==> config.mk <==
export PLATFORM = ihp-sg13g2
export DESIGN_NAME = eoc_readout_responder
export DESIGN_NICKNAME = d
export VERILOG_FILES = /design/src/rtl/eoc_readout_responder.sv
export SDC_FILE = /design/constraint.sdc
export NUM_CORES = 1
export LEC_CHECK = 0
export ABC_AREA = 1
export BUFFER_PORTS_ARGS = -buffer_cell sg13g2_buf_4
export CAP_MARGIN = 20
export CORE_ASPECT_RATIO = 2
export CORE_MARGIN = 22
export CORE_UTILIZATION = 53
export CTS_BUF_LIST = sg13g2_buf_16
export CTS_CLUSTER_SIZE = 8
export DETAILED_ROUTE_END_ITERATION = 10
export GPL_TIMING_DRIVEN = 0
export PLACE_DENSITY = 0.87
export SLEW_MARGIN = 20
export SYNTH_ARGS = -nofsm -noshare
export SYNTH_HDL_FRONTEND = slang
export SYNTH_SLANG_ARGS = --single-unit
==> constraint.sdc <==
create_clock -name clk40MHz_i -period 1.29 [get_ports clk40MHz_i]
set_clock_uncertainty 0.15 [all_clocks]
set_input_delay 0.129 -clock clk40MHz_i [delete_from_list [all_inputs] [get_ports clk40MHz_i]]
set_output_delay 0.129 -clock clk40MHz_i [all_outputs]
set_load 0.01 [all_outputs]
==> src/rtl/eoc_readout_responder.sv <==
// rtl/eoc_readout_responder.sv - end-of-column hit buffer with request/token/read responder
//
// Purpose:
//   Buffers pixel hit words from one double column in a show-ahead FIFO.
//   A readout request snapshots the FIFO occupancy into frame_cnt. While
//   frame_cnt is non-zero the EOC raises its flag onto the daisy-chained
//   token. It owns the shared wired-OR bus when its flag is up and no
//   higher-priority neighbour holds the token. Each read strobe pops one
//   word while it owns the bus.
//
// Ports:
//   clk40MHz_i     40 MHz clock
//   rst_i          asynchronous reset, active high
//   hit_valid_i    push strobe from the double column
//   hit_data_i     hit word
//   eoc_rqt_data_i readout request pulse from the control unit
//   eoc_rd_i       read strobe from the control unit
//   eoc_token_i    token from the higher-priority neighbour
//   eoc_token_o    token to the lower-priority neighbour
//   eoc_data_o     {COL_ID, head word} when owner, else zero
//   eoc_data_oe_o  high while this EOC owns the bus
//   fifo_full_o    FIFO occupancy equals DEPTH
//   overflow_o     sticky hit-drop indicator, cleared by a request
module eoc_readout_responder #(
  parameter int DATA_W   = 16,
  parameter int DEPTH    = 8,
  parameter int COL_ID_W = 5,
  parameter int COL_ID   = 0
) (
  input  logic                       clk40MHz_i,
  input  logic                       rst_i,
  input  logic                       hit_valid_i,
  input  logic [DATA_W-1:0]          hit_data_i,
  input  logic                       eoc_rqt_data_i,
  input  logic                       eoc_rd_i,
  input  logic                       eoc_token_i,
  output logic                       eoc_token_o,
  output logic [COL_ID_W+DATA_W-1:0] eoc_data_o,
  output logic                       eoc_data_oe_o,
  output logic                       fifo_full_o,
  output logic                       overflow_o
);

  localparam int AW = $clog2(DEPTH);
  localparam logic [AW:0]         FULL_OCC = (AW+1)'(DEPTH);
  localparam logic [COL_ID_W-1:0] COL_ID_C = COL_ID_W'(COL_ID);

  logic [DATA_W-1:0] mem_q [DEPTH];
  logic [AW-1:0]     wr_ptr_q, wr_ptr_d;
  logic [AW-1:0]     rd_ptr_q, rd_ptr_d;
  logic [AW:0]       occ_q, occ_d;
  logic [AW:0]       frame_cnt_q, frame_cnt_d;
  logic              overflow_q, overflow_d;

  logic flag;
  logic owner;
  logic rd_acc;
  logic pop;
  logic push;
  logic drop;

  always_comb begin
    flag   = (frame_cnt_q != '0);
    owner  = flag & ~eoc_token_i;
    // A read strobe is only meaningful to the EOC currently owning the bus.
    rd_acc = eoc_rd_i & owner;
    pop    = rd_acc & (occ_q != '0);
    // A push at full is allowed only when a pop frees a slot in the same cycle.
    push   = hit_valid_i & ((occ_q != FULL_OCC) | pop);
    drop   = hit_valid_i & ~push;

    wr_ptr_d = push ? wr_ptr_q + 1'b1 : wr_ptr_q;
    rd_ptr_d = pop  ? rd_ptr_q + 1'b1 : rd_ptr_q;

    occ_d = occ_q;
    case ({push, pop})
      2'b10:   occ_d = occ_q + 1'b1;
      2'b01:   occ_d = occ_q - 1'b1;
      default: occ_d = occ_q;
    endcase

    // The snapshot uses pre-cycle occupancy: hits arriving in the request
    // cycle belong to the next frame, and a concurrent pop is not counted.
    frame_cnt_d = frame_cnt_q;
    if (eoc_rqt_data_i) begin
      frame_cnt_d = occ_q;
    end else if (rd_acc) begin
      frame_cnt_d = frame_cnt_q - 1'b1;
    end

    // A drop in the request cycle wins over the clear.
    overflow_d = overflow_q;
    if (drop) begin
      overflow_d = 1'b1;
    end else if (eoc_rqt_data_i) begin
      overflow_d = 1'b0;
    end
  end

  always_ff @(posedge clk40MHz_i or posedge rst_i) begin
    if (rst_i) begin
      wr_ptr_q    <= '0;
      rd_ptr_q    <= '0;
      occ_q       <= '0;
      frame_cnt_q <= '0;
      overflow_q  <= 1'b0;
    end else begin
      wr_ptr_q    <= wr_ptr_d;
      rd_ptr_q    <= rd_ptr_d;
      occ_q       <= occ_d;
      frame_cnt_q <= frame_cnt_d;
      overflow_q  <= overflow_d;
    end
  end

  // Storage needs no reset: occupancy and pointers define what is valid.
  always_ff @(posedge clk40MHz_i) begin
    if (push) begin
      mem_q[wr_ptr_q] <= hit_data_i;
    end
  end

  // Token is combinational so the whole chain settles within one cycle.
  assign eoc_token_o   = eoc_token_i | flag;
  assign eoc_data_oe_o = owner;
  assign eoc_data_o    = owner ? {COL_ID_C, mem_q[rd_ptr_q]} : '0;
  assign fifo_full_o   = (occ_q == FULL_OCC);
  assign overflow_o    = overflow_q;

endmodule

# After elaboration in Yosys (flattened, before gate mapping)

Memory sizes are Yosys's and may differ from the RTL's.
Cells that the tools add are included.

Input port bits: 22
Bits in read-only memories: 0
Memories kept: 1
Flip-flop bits (word level): 15
Memory bits (writable): 128
Bits in latches: 0

Memories:

| memory | words | bits a word | rd ports | clocked after memory_dff | write ports | RTL line | source |
|---|---|---|---|---|---|---|---|
| mem_q  | 8     | 16          | 1        | 0                        | 1           | 48       | `logic [DATA_W-1:0] mem_q [DEPTH];` |

Bitwise operators: 9
Shift-type cells: 0
Equality and inequality tests: 4
$lt $le $gt $ge: 0
Reductions and logical operators: 5
Multiply operators: 0
Divide/modulo/power cells: 0
Mux-type cells: 8
$add $sub $neg: 5

Operators by type and width:

| cell                | number |
|---|---|
| $mux 16             | 1 |
| $mux 4              | 2 |
| $pmux 4 s2          | 1 |
| $reduce_bool 4->1   | 2 |
| $sub 4x1->4 const B | 2 |
| $add 3x1->3 const B | 2 |
| $reduce_bool 2->1   | 3 |
| $and 1x1->1         | 5 |
| $add 4x1->4 const B | 1 |
| $eq 4x4->1 const B  | 1 |
| $mux 1              | 4 |
| $ne 4x4->1 const B  | 1 |
| $eq 2x1->1 const B  | 1 |
| $eq 2x2->1 const B  | 1 |
| $not 1->1           | 2 |
| $or 1x1->1          | 2 |

# Longest topological paths before layout

Gate-level depths: netlist (run 1).

Word-level depth: 9
Depth in mapped cells: 13
Mapped depth without buffers: 12

# Worst setup path after synthesis (run 1)

OpenSTA, ideal clock, no wires.

Path type: register to register
Start: reg frame_cnt_q[2]
End: mem mem_q[3][0]
Data arrival time: 1.025 ns
Buffers on the path: 3
Path slack: -0.013 ns
Stages on the path, launching flop included: 12
Setup time: 0.127 ns
Data required time: 1.013 ns
Clock period less this slack: 1.303 ns
Cells stage by stage: dfrbpq_1 -> inv_8 -> nand3_1 -> nand3_1 -> buf_4 -> nand2_2 -> nand2_2 -> inv_8 -> nand3_1 -> buf_8 -> buf_16 -> o21ai_1

Word-level cells in the longest chain between the ends: 8

RTL lines:

| item                         | RTL line | source |
|---|---|---|
| start: declaration           | 52       | `logic [AW:0] frame_cnt_q, frame_cnt_d;` |
| start signal: assignment     | 111      | `frame_cnt_q <= frame_cnt_d;` |
| $reduce_bool 4->1            | 63       | `flag = (frame_cnt_q != '0);` |
| $and 1x1->1                  | 64       | `owner = flag & ~eoc_token_i;` |
| $and 1x1->1                  | 66       | `rd_acc = eoc_rd_i & owner;` |
| $and 1x1->1                  | 67       | `pop = rd_acc & (occ_q != '0);` |
| $or 1x1->1                   | 69       | `push = hit_valid_i & ((occ_q != FULL_OCC) \| pop);` |
| $and 1x1->1                  | 69       |  |
| $mux 1                       | 118      | `if (push) begin` |
| $mux 1 (implied by the code) | 119      | `mem_q[wr_ptr_q] <= hit_data_i;` |
| end: declaration             | 48       |  |

No other way between the ends.

# Final worst setup path (run 1)

Start: reg occ_q[0]
End: reg overflow_q, in the netlist overflow_o

Word-level cells in the longest chain between the ends: 7
Elaborated cells on any way between the ends: 9
Those cells by class: eq/ne (1); mux (1); bitwise (5); reduce/logical (2)

RTL lines:

| item                                        | RTL line | source |
|---|---|---|
| start: declaration                          | 51       | `logic [AW:0] occ_q, occ_d;` |
| start signal: assignment                    | 104      | `occ_q <= '0;` |
| start signal: assignment                    | 110      | `occ_q <= occ_d;` |
| $reduce_bool 4->1                           | 67       |  |
| $and 1x1->1                                 | 67       |  |
| $or 1x1->1 (*)                              | 69       |  |
| $and 1x1->1 (*)                             | 69       |  |
| $not 1->1 (*)                               | 70       | `drop = hit_valid_i & ~push;` |
| $and 1x1->1 (*)                             | 70       |  |
| $mux 1 or $reduce_bool 2->1 (tied branches) | --       |  |
| end signal: assignment                      | 112      | `overflow_q <= overflow_d;` |
| end: declaration                            | 53       | `logic overflow_q, overflow_d;` |

Every way passes the cells marked *; elsewhere a longest branch is shown, timed or not.
A chain may end at the register's enable or synchronous reset.

==> summary.txt, run 1 <==
via/cell ratio: 7.21
initial antenna violation count: 0
failing checks: fanout limit, setup timing
Achievable Freq: 547 MHz
Register-to-Register Path Depth: 16
top-count cell post-synth: dfrbpq_1
Tot Pwr: 28.4 mW
Initial Util: 0.534
Pleak: 549 nW
RSZ-0062 raised after global routing: true
period utilisation layout: 1.42
worst setup path category: reg2reg
Placed Cells: 982
XOR/XNOR Fraction of Synth Area: 0.00634
Main synth FF type: dfrbpq_1
cell count after synthesis: 762
first-pass GRT wire length: 62900 um
Critical Path Source Type: flip-flop
diodes inserted: 0
Well Taps: 0
Routed Antenna Nets: 0
Initial DRC Count: 1252
gpl congestion: 0.475
leading post-synthesis cells by cell area: dfrbpq_1 51%, nand2_2 9.4%, o21ai_1 9.2%
Placed Area: 0.0156 mm^2
Worst Max-Slew Pin Slew: 303 ps
chip width: 158 um
Critical Path AT: 1830 ps
Clock Tree Buf Depth: 3
hold_ws: 60.8 ps
CTS clk-pin slew, worst paths: 20 ps
post-layout min period: 1830 ps
clock sinks: 143
Mapped Area: 0.0137 mm^2
# setup viols final: 157
Fin Setup TNS: -45980 ps
Die Ht: 272 um
DIE AREA: 0.0429 mm^2
maximum VDD drop: 24500 uV
YS warnings: 1
post-synthesis mux area share: 0.00145
Num CTS Buffers: 49
vias: 8440
post-route cell area: 0.0220 mm^2
DRC: 0
share of layout cells above drive strength 1: 0.350
Ports: 47
Final Hold Fails: 0
H-tree depth: 5
synthesized area per cell: 18.0 um^2
Cell Pwr Density: 1290 mW/mm^2
area grow syn2layout: 60.0%
WHS Path Cells: 4
max-fanout violation count: 1
max-slew violations: 0
Worst Hold Class: in2reg
CP endpoint kind: flip-flop
Synth top area share: 0.510
Worst Setup Slack, final: -540 ps
Total GRT Usage: 0.141
largest fanout on the critical path: 5
Compound-Gate Fraction of Synth Area: 0.119
Layout Nets: 1179
Seq/Total Area, Yosys: 0.510
Clock Latency Late Sink: 290 ps
Seq cells post-synth: 143
list of most frequent post-synthesis cells: 143 x dfrbpq_1, 139 x o21ai_1, 119 x nand2_2
grt ovf: 0
max-cap viol count: 0
hpwl dp: 23100 um
largest net degree at the start of global routing: 17
largest family of logic cells by synthesized area: simple AND/OR/NAND/NOR gates
vias in the first global route: 7240
Core ar.: 0.0257 mm^2
CTS Root Buffer Type: buf_16
Std-Cell Rows: 60
number of port buffers: 40
Slew HR: 0.879
Yosys cell types: 29
WL/cell: 43.7 um
final std cells w/o fill: 1170
CP required: 1290 ps
TritonCTS clock tree: done
final WL: 51100 um
router iterations before antenna repair: 5
status: finished with violations
Synth area leader: dfrbpq_1
simple-gate share of the synthesized area: 0.237
==> layout by cell type (no fill, tap or decap), types with 6 or more instances in the layout <==
master and n:
and3_1 9, o21ai_1 139, nor2_1 6, tiehi 128, dlygate4sd3_1 6, buf_2 12, nand2_1 38, buf_1 71
a21oi_2 10, inv_1 44, nand2b_1 65, nand2_2 126, and3_2 7, buf_16 123, dfrbpq_1 138, buf_8 74
buf_4 35, nand3_1 78, xnor2_1 6, a22oi_1 21
==> cell type report <==
type | count | area (um^2)
sequential | 143 | 7010
clock inverter | 15 | 81.6
tie | 133 | 965
multi-input combinational | 520 | 5080
fill | 658 | 3720
buffer | 52 | 1520
inverter | 38 | 267
timing repair buffer | 220 | 4810
clock buffer | 49 | 2220
==> power breakdown <==
part / internal (mW) / total [mW] / switching [mW]
registers: 8.83 / 10.1 / 1.26
clock network: 5.54 / 7.81 / 2.27
logic: 5.58 / 10.5 / 4.94
==> worst max-delay path, stage by stage, from the launching register on <==
cell and delay (ps):
dfrbpq_1 220, nor3_2 140, inv_1 100, nor2_2 80
nand2_2 80, buf_1 80, buf_1 70, buf_1 70
buf_1 80, buf_1 90, buf_1 80, buf_1 70
buf_1 60, buf_1 70, buf_1 80, buf_1 70
o21ai_1 90
==> cell families after synthesis <==
group | Yosys count
buffers and inverters | 97
AOI/OAI and AO/OA | 175
xor gates and xnor gates | 6
DFF | 143
and+or+nand+nor | 338
other | 2
muxes | 1
==> path summary, 6_finish.rpt <==
kind | start | to | slack, ps
setup / recovery | occ_q[0]$_DFFE_PP0P_ | overflow_o$_DFFE_PP0P_ | -540
setup reg to reg | occ_q[0]$_DFFE_PP0P_ | overflow_o$_DFFE_PP0P_ | -540
max in group asynchronous | rst_i | frame_cnt_q[2]$_DFFE_PP0P_ | 590
hold / removal | hit_valid_i | wr_ptr_q[0]$_DFFE_PP0P_ | 60
hold reg to reg | mem_q[0][15]$_DFFE_PP_ | mem_q[0][15]$_DFFE_PP_ | 140
min in group asynchronous | rst_i | rd_ptr_q[1]$_DFFE_PP0P_ | 80
==> state kept, by name (all words and copies together) (netlist names) <==
signal and count:
occ_q 4, frame_cnt_q 4, overflow_o 1, rd_ptr_q 3, mem_q 128, wr_ptr_q 3
==> per-layer routing <==
metal,up-vias,global-route usage,routed length (um)
Metal3,1003,0.158,16300
Metal5,-,0,118
Metal2,4066,0.391,24400
Metal1,3339,-,-
Metal4,32,0.0485,10300
==> timing repair <==
item | in CTS | in global routing
gates cloned | 0 | 0
endpoints found under the setup margin | 154 | 159
resized for setup | 257 | 135
pin swaps | 31 | 33
hold buffers | 6 | 0
endpoints found under the hold margin | 11 | 0
setup buffers | 66 | 80
==> through the flow <==
step,util,setup slack [ps]
2_1_floorplan,-,4.12
3_3_place_gp,0.594,-243
3_5_place_dp,0.608,-612
6_report,0.855,-540
4_1_cts,0.799,-322
5_1_grt,0.855,-619
Note: power is estimated with default switching activity, not from simulation.
==> inputs of run 2 (changes only) <==
Settings changed: BUFFER_PORTS_ARGS -buffer_cell sg13g2_buf_4 to unset, CAP_MARGIN 20 to 0, CORE_ASPECT_RATIO 2 to unset, DONT_BUFFER_PORTS set to 1, PLACE_DENSITY 0.87 to 0.85.
==> run 2 against run 1 <==
  * The flow finishes with violations (hold timing, fanout limit, setup timing)
  * Count of clock-buffer cells in the layout did not move
  * Final cell count decreased by 6.2%
  * Clock power down 3.2%
  * Power is 9.1% lower
  * Critical path depth is 3 lower
  * Register-to-register slack gained 200 ps
  * Fmax up 12%
  * Combinational power shrank 20%
  * Flip-flop and latch count unchanged
  * Routed wire length fell by 25%
  * Worst setup slack better by 200 ps
  * Critical endpoint is now mem_q[0][4]$_DFFE_PP_
  * Largest power group is now registers
==> summary.txt, run 2 (synthesized netlist as in run 1, its figures left out) <==
initial antenna violation count: 0 (unchanged)
Largest register FFs: 128 (unchanged)
commonest cells after routing, fill and taps aside: 139 x o21ai_1, 135 x dfrbpq_1, 128 x tiehi
Routed Antenna Nets: 0 (unchanged)
worst path cell trace: inv_8, nand3_1, nand3_1, buf_4, nand2_2, nand2_2, inv_8, buf_16, nand3_1, buf_8, buf_16, buf_16, o21ai_1
Largest Register: mem_q
Worst Hold Class: in2reg
Hold-fix buffers, CTS: 19 (+13)
Critical Path Source Type: flip-flop
Tot Pwr: 25.8 mW (-9.1%)
post-layout util: 0.789 (-0.0661)
WHS Endpoint: overflow_o$_DFFE_PP0P_
Clock Latency Late Sink: 290 ps (about the same)
Slew HR: 0.884 (+0.00484)
max-slew violations: 0 (unchanged)
worst stage delay on the critical path: 210 ps (about the same)
Cell Pwr Density: 1280 mW/mm^2 (-0.84%)
CP required: 1280 ps (about the same)
Worst Setup Slack, final: -337 ps (+203 ps)
largest fanout on the critical path: 8 (+3)
hpwl dp: 21200 um (-8.5%)
Switching Share: 0.275 (-0.0231)
Well Taps: 0 (unchanged)
r2r endpoint: mem_q[0][4]$_DFFE_PP_
Sw Pwr: 7.11 mW (-16%)
first-pass GRT wire length: 51600 um (-18%)
Worst Max-Slew Pin Slew: 291 ps (-12.1 ps)
H-tree depth: 5 (unchanged)
Combinational Power Share: 0.325 (-0.045)
Num CTS Buffers: 49 (unchanged)
clock sinks: 143 (unchanged)
CTS clk-pin slew, worst paths: 20 ps (about the same)
Core ar.: 0.0255 mm^2 (-0.64%)
post-layout min period: 1630 ps (-203 ps)
number of port buffers: 0 (-100%)
maximum VDD drop: 11800 uV (-52%)
diodes inserted: 0 (unchanged)
CTS Root Buffer Type: buf_16
final WL: 38400 um (-25%)
DIE AREA: 0.0420 mm^2 (-2.0%)
grt ovf: 0 (unchanged)
Final Hold Fails: 1 (+1)
failing checks: hold timing, fanout limit, setup timing
Achievable Freq: 615 MHz (+12%)
DRC: 0 (unchanged)
Hold Path Origin: eoc_rd_i
# setup viols final: 155 (-1.3%)
WHS Path Cells: 4 (unchanged)
worst reg2reg startpoint: frame_cnt_q[2]$_DFFE_PP0P_
Critical Path AT: 1610 ps (-220 ps)
period utilisation layout: 1.26 (-0.157)
router iterations before antenna repair: 4 (-1)
Clock Tree Buf Depth: 3 (unchanged)
RSZ-0062 raised after global routing: true
Ports: 47 (unchanged)
Initial Util: 0.538 (+0.00342)
Pleak: 593 nW (+7.9%)
commonest non-fill, non-tap cell in the layout: o21ai_1
Int Pwr: 18.7 mW (-6.1%)
chip width: 205 um (+30%)
worst setup path category: reg2reg
largest registers: mem_q x128, frame_cnt_q x4, occ_q x4
hold_ws: -21.4 ps (-82.1 ps)
dpl ws: -612 ps (+0.271 ps)
TritonCTS clock tree: done
area grow syn2layout: 46.7%
status: finished with violations
share of layout cells above drive strength 1: 0.310 (-0.0396)
part of the power in registers: 0.382 (+0.027)
WL/cell: 35.0 um (-20%)
clock share of power: 0.293 (+0.018)
reg2reg setup slack: -340 ps (+200 ps)
gpl congestion: 0.503 (+6.0%)
CP endpoint kind: flip-flop
vias: 7107 (-16%)
Total GRT Usage: 0.111 (-0.0306)
max-cap viol count: 0 (unchanged)
Layout Nets: 1106 (-6.2%)
largest net degree at the start of global routing: 17 (unchanged)
Initial DRC Count: 693 (-45%)
vias in the first global route: 6708 (-7.3%)
slowest CP cell: dfrbpq_2
layout filler cell count: 844 (+28%)
Std-Cell Rows: 42 (-30%)
Register-to-Register Path Depth: 13 (-3)
Die Ht: 205 um (-25%)
max-fanout violation count: 1 (unchanged)
via/cell ratio: 6.48 (-10%)
## run 2: per-layer routing
| metal | vias up | track usage | wire length [um] |
|---|---|---|---|
| Metal3 | 526 | 0.153 | 14100 |
| Metal2 | 3385 | 0.291 | 19700 |
| Metal5 | - | 0 | 80 |
| Metal4 | 12 | 0.0167 | 4600 |
| Metal1 | 3184 | - | - |
## run 2: layout make-up
type                       count  area [um^2]  area share
tie                          133          965      0.0479
sequential                   143         7020       0.349
inverter                      38          269      0.0133
multi-input combinational    520         5050       0.251
clock inverter                15         81.6     0.00405
clock buffer                  49         2220       0.110
timing repair buffer         143         2920       0.145
buffer                        56         1610      0.0799
## run 2: timing repair
action                                  in CTS  in global routing
endpoints found under the setup margin     153                158
setup buffers                               49                 31
gates resized for setup                    225                 47
pin swaps                                   25                 29
hold endpoints to repair                   106                  2
## run 2: worst max path at each step
stage                                        to                  startpoint  slack (ps)  cells after the start
after floorplan           mem_q[3][0]$_DFFE_PP_  frame_cnt_q[0]$_DFFE_PP0P_           4                     11
after global placement            eoc_data_o[7]     rd_ptr_q[1]$_DFFE_PP0P_        -240                      6
after detailed placement  mem_q[0][9]$_DFFE_PP_  frame_cnt_q[0]$_DFFE_PP0P_        -610                     14
after CTS                 mem_q[1][3]$_DFFE_PP_  frame_cnt_q[2]$_DFFE_PP0P_        -290                     13
after global routing      mem_q[0][1]$_DFFE_PP_  frame_cnt_q[2]$_DFFE_PP0P_        -440                     13
final                     mem_q[0][4]$_DFFE_PP_  frame_cnt_q[2]$_DFFE_PP0P_        -340                     13
## run 2: metrics by stage
stage	std cells	instance area [um^2]	TNS (ps)
2_1_floorplan	893	14700	0
3_3_place_gp	893	14700	-20430
3_5_place_dp	941	15000	-66710
4_1_cts	1071	19600	-32260
5_1_grt	1097	20100	-51130
6_report	1097	20100	-36120
## run 2: power by group through the flow
| stage | Combinational [mW] | Sequential [mW] | Clock (mW) |
|---|---|---|---|
| 3_5_place_dp | 5.57 | 9.70 | 0 |
| 2_1_floorplan | 4.14 | 9.48 | 0 |
| 5_1_grt | 8.90 | 9.97 | 7.76 |
| 6_report | 8.39 | 9.88 | 7.56 |
| 3_3_place_gp | 5.16 | 9.64 | 0 |
| 4_1_cts | 7.40 | 9.74 | 7.49 |
## run 2: critical path, delay by kind of cell, from the launching register on
| kind | cells | cell delay (ps) |
|---|---|---|
| buffers and inverters | 7 | 540 |
| AND/OR/NAND/NOR | 5 | 430 |
| flip-flops | 1 | 210 |
| AO/OA/AOI/OAI | 1 | 130 |
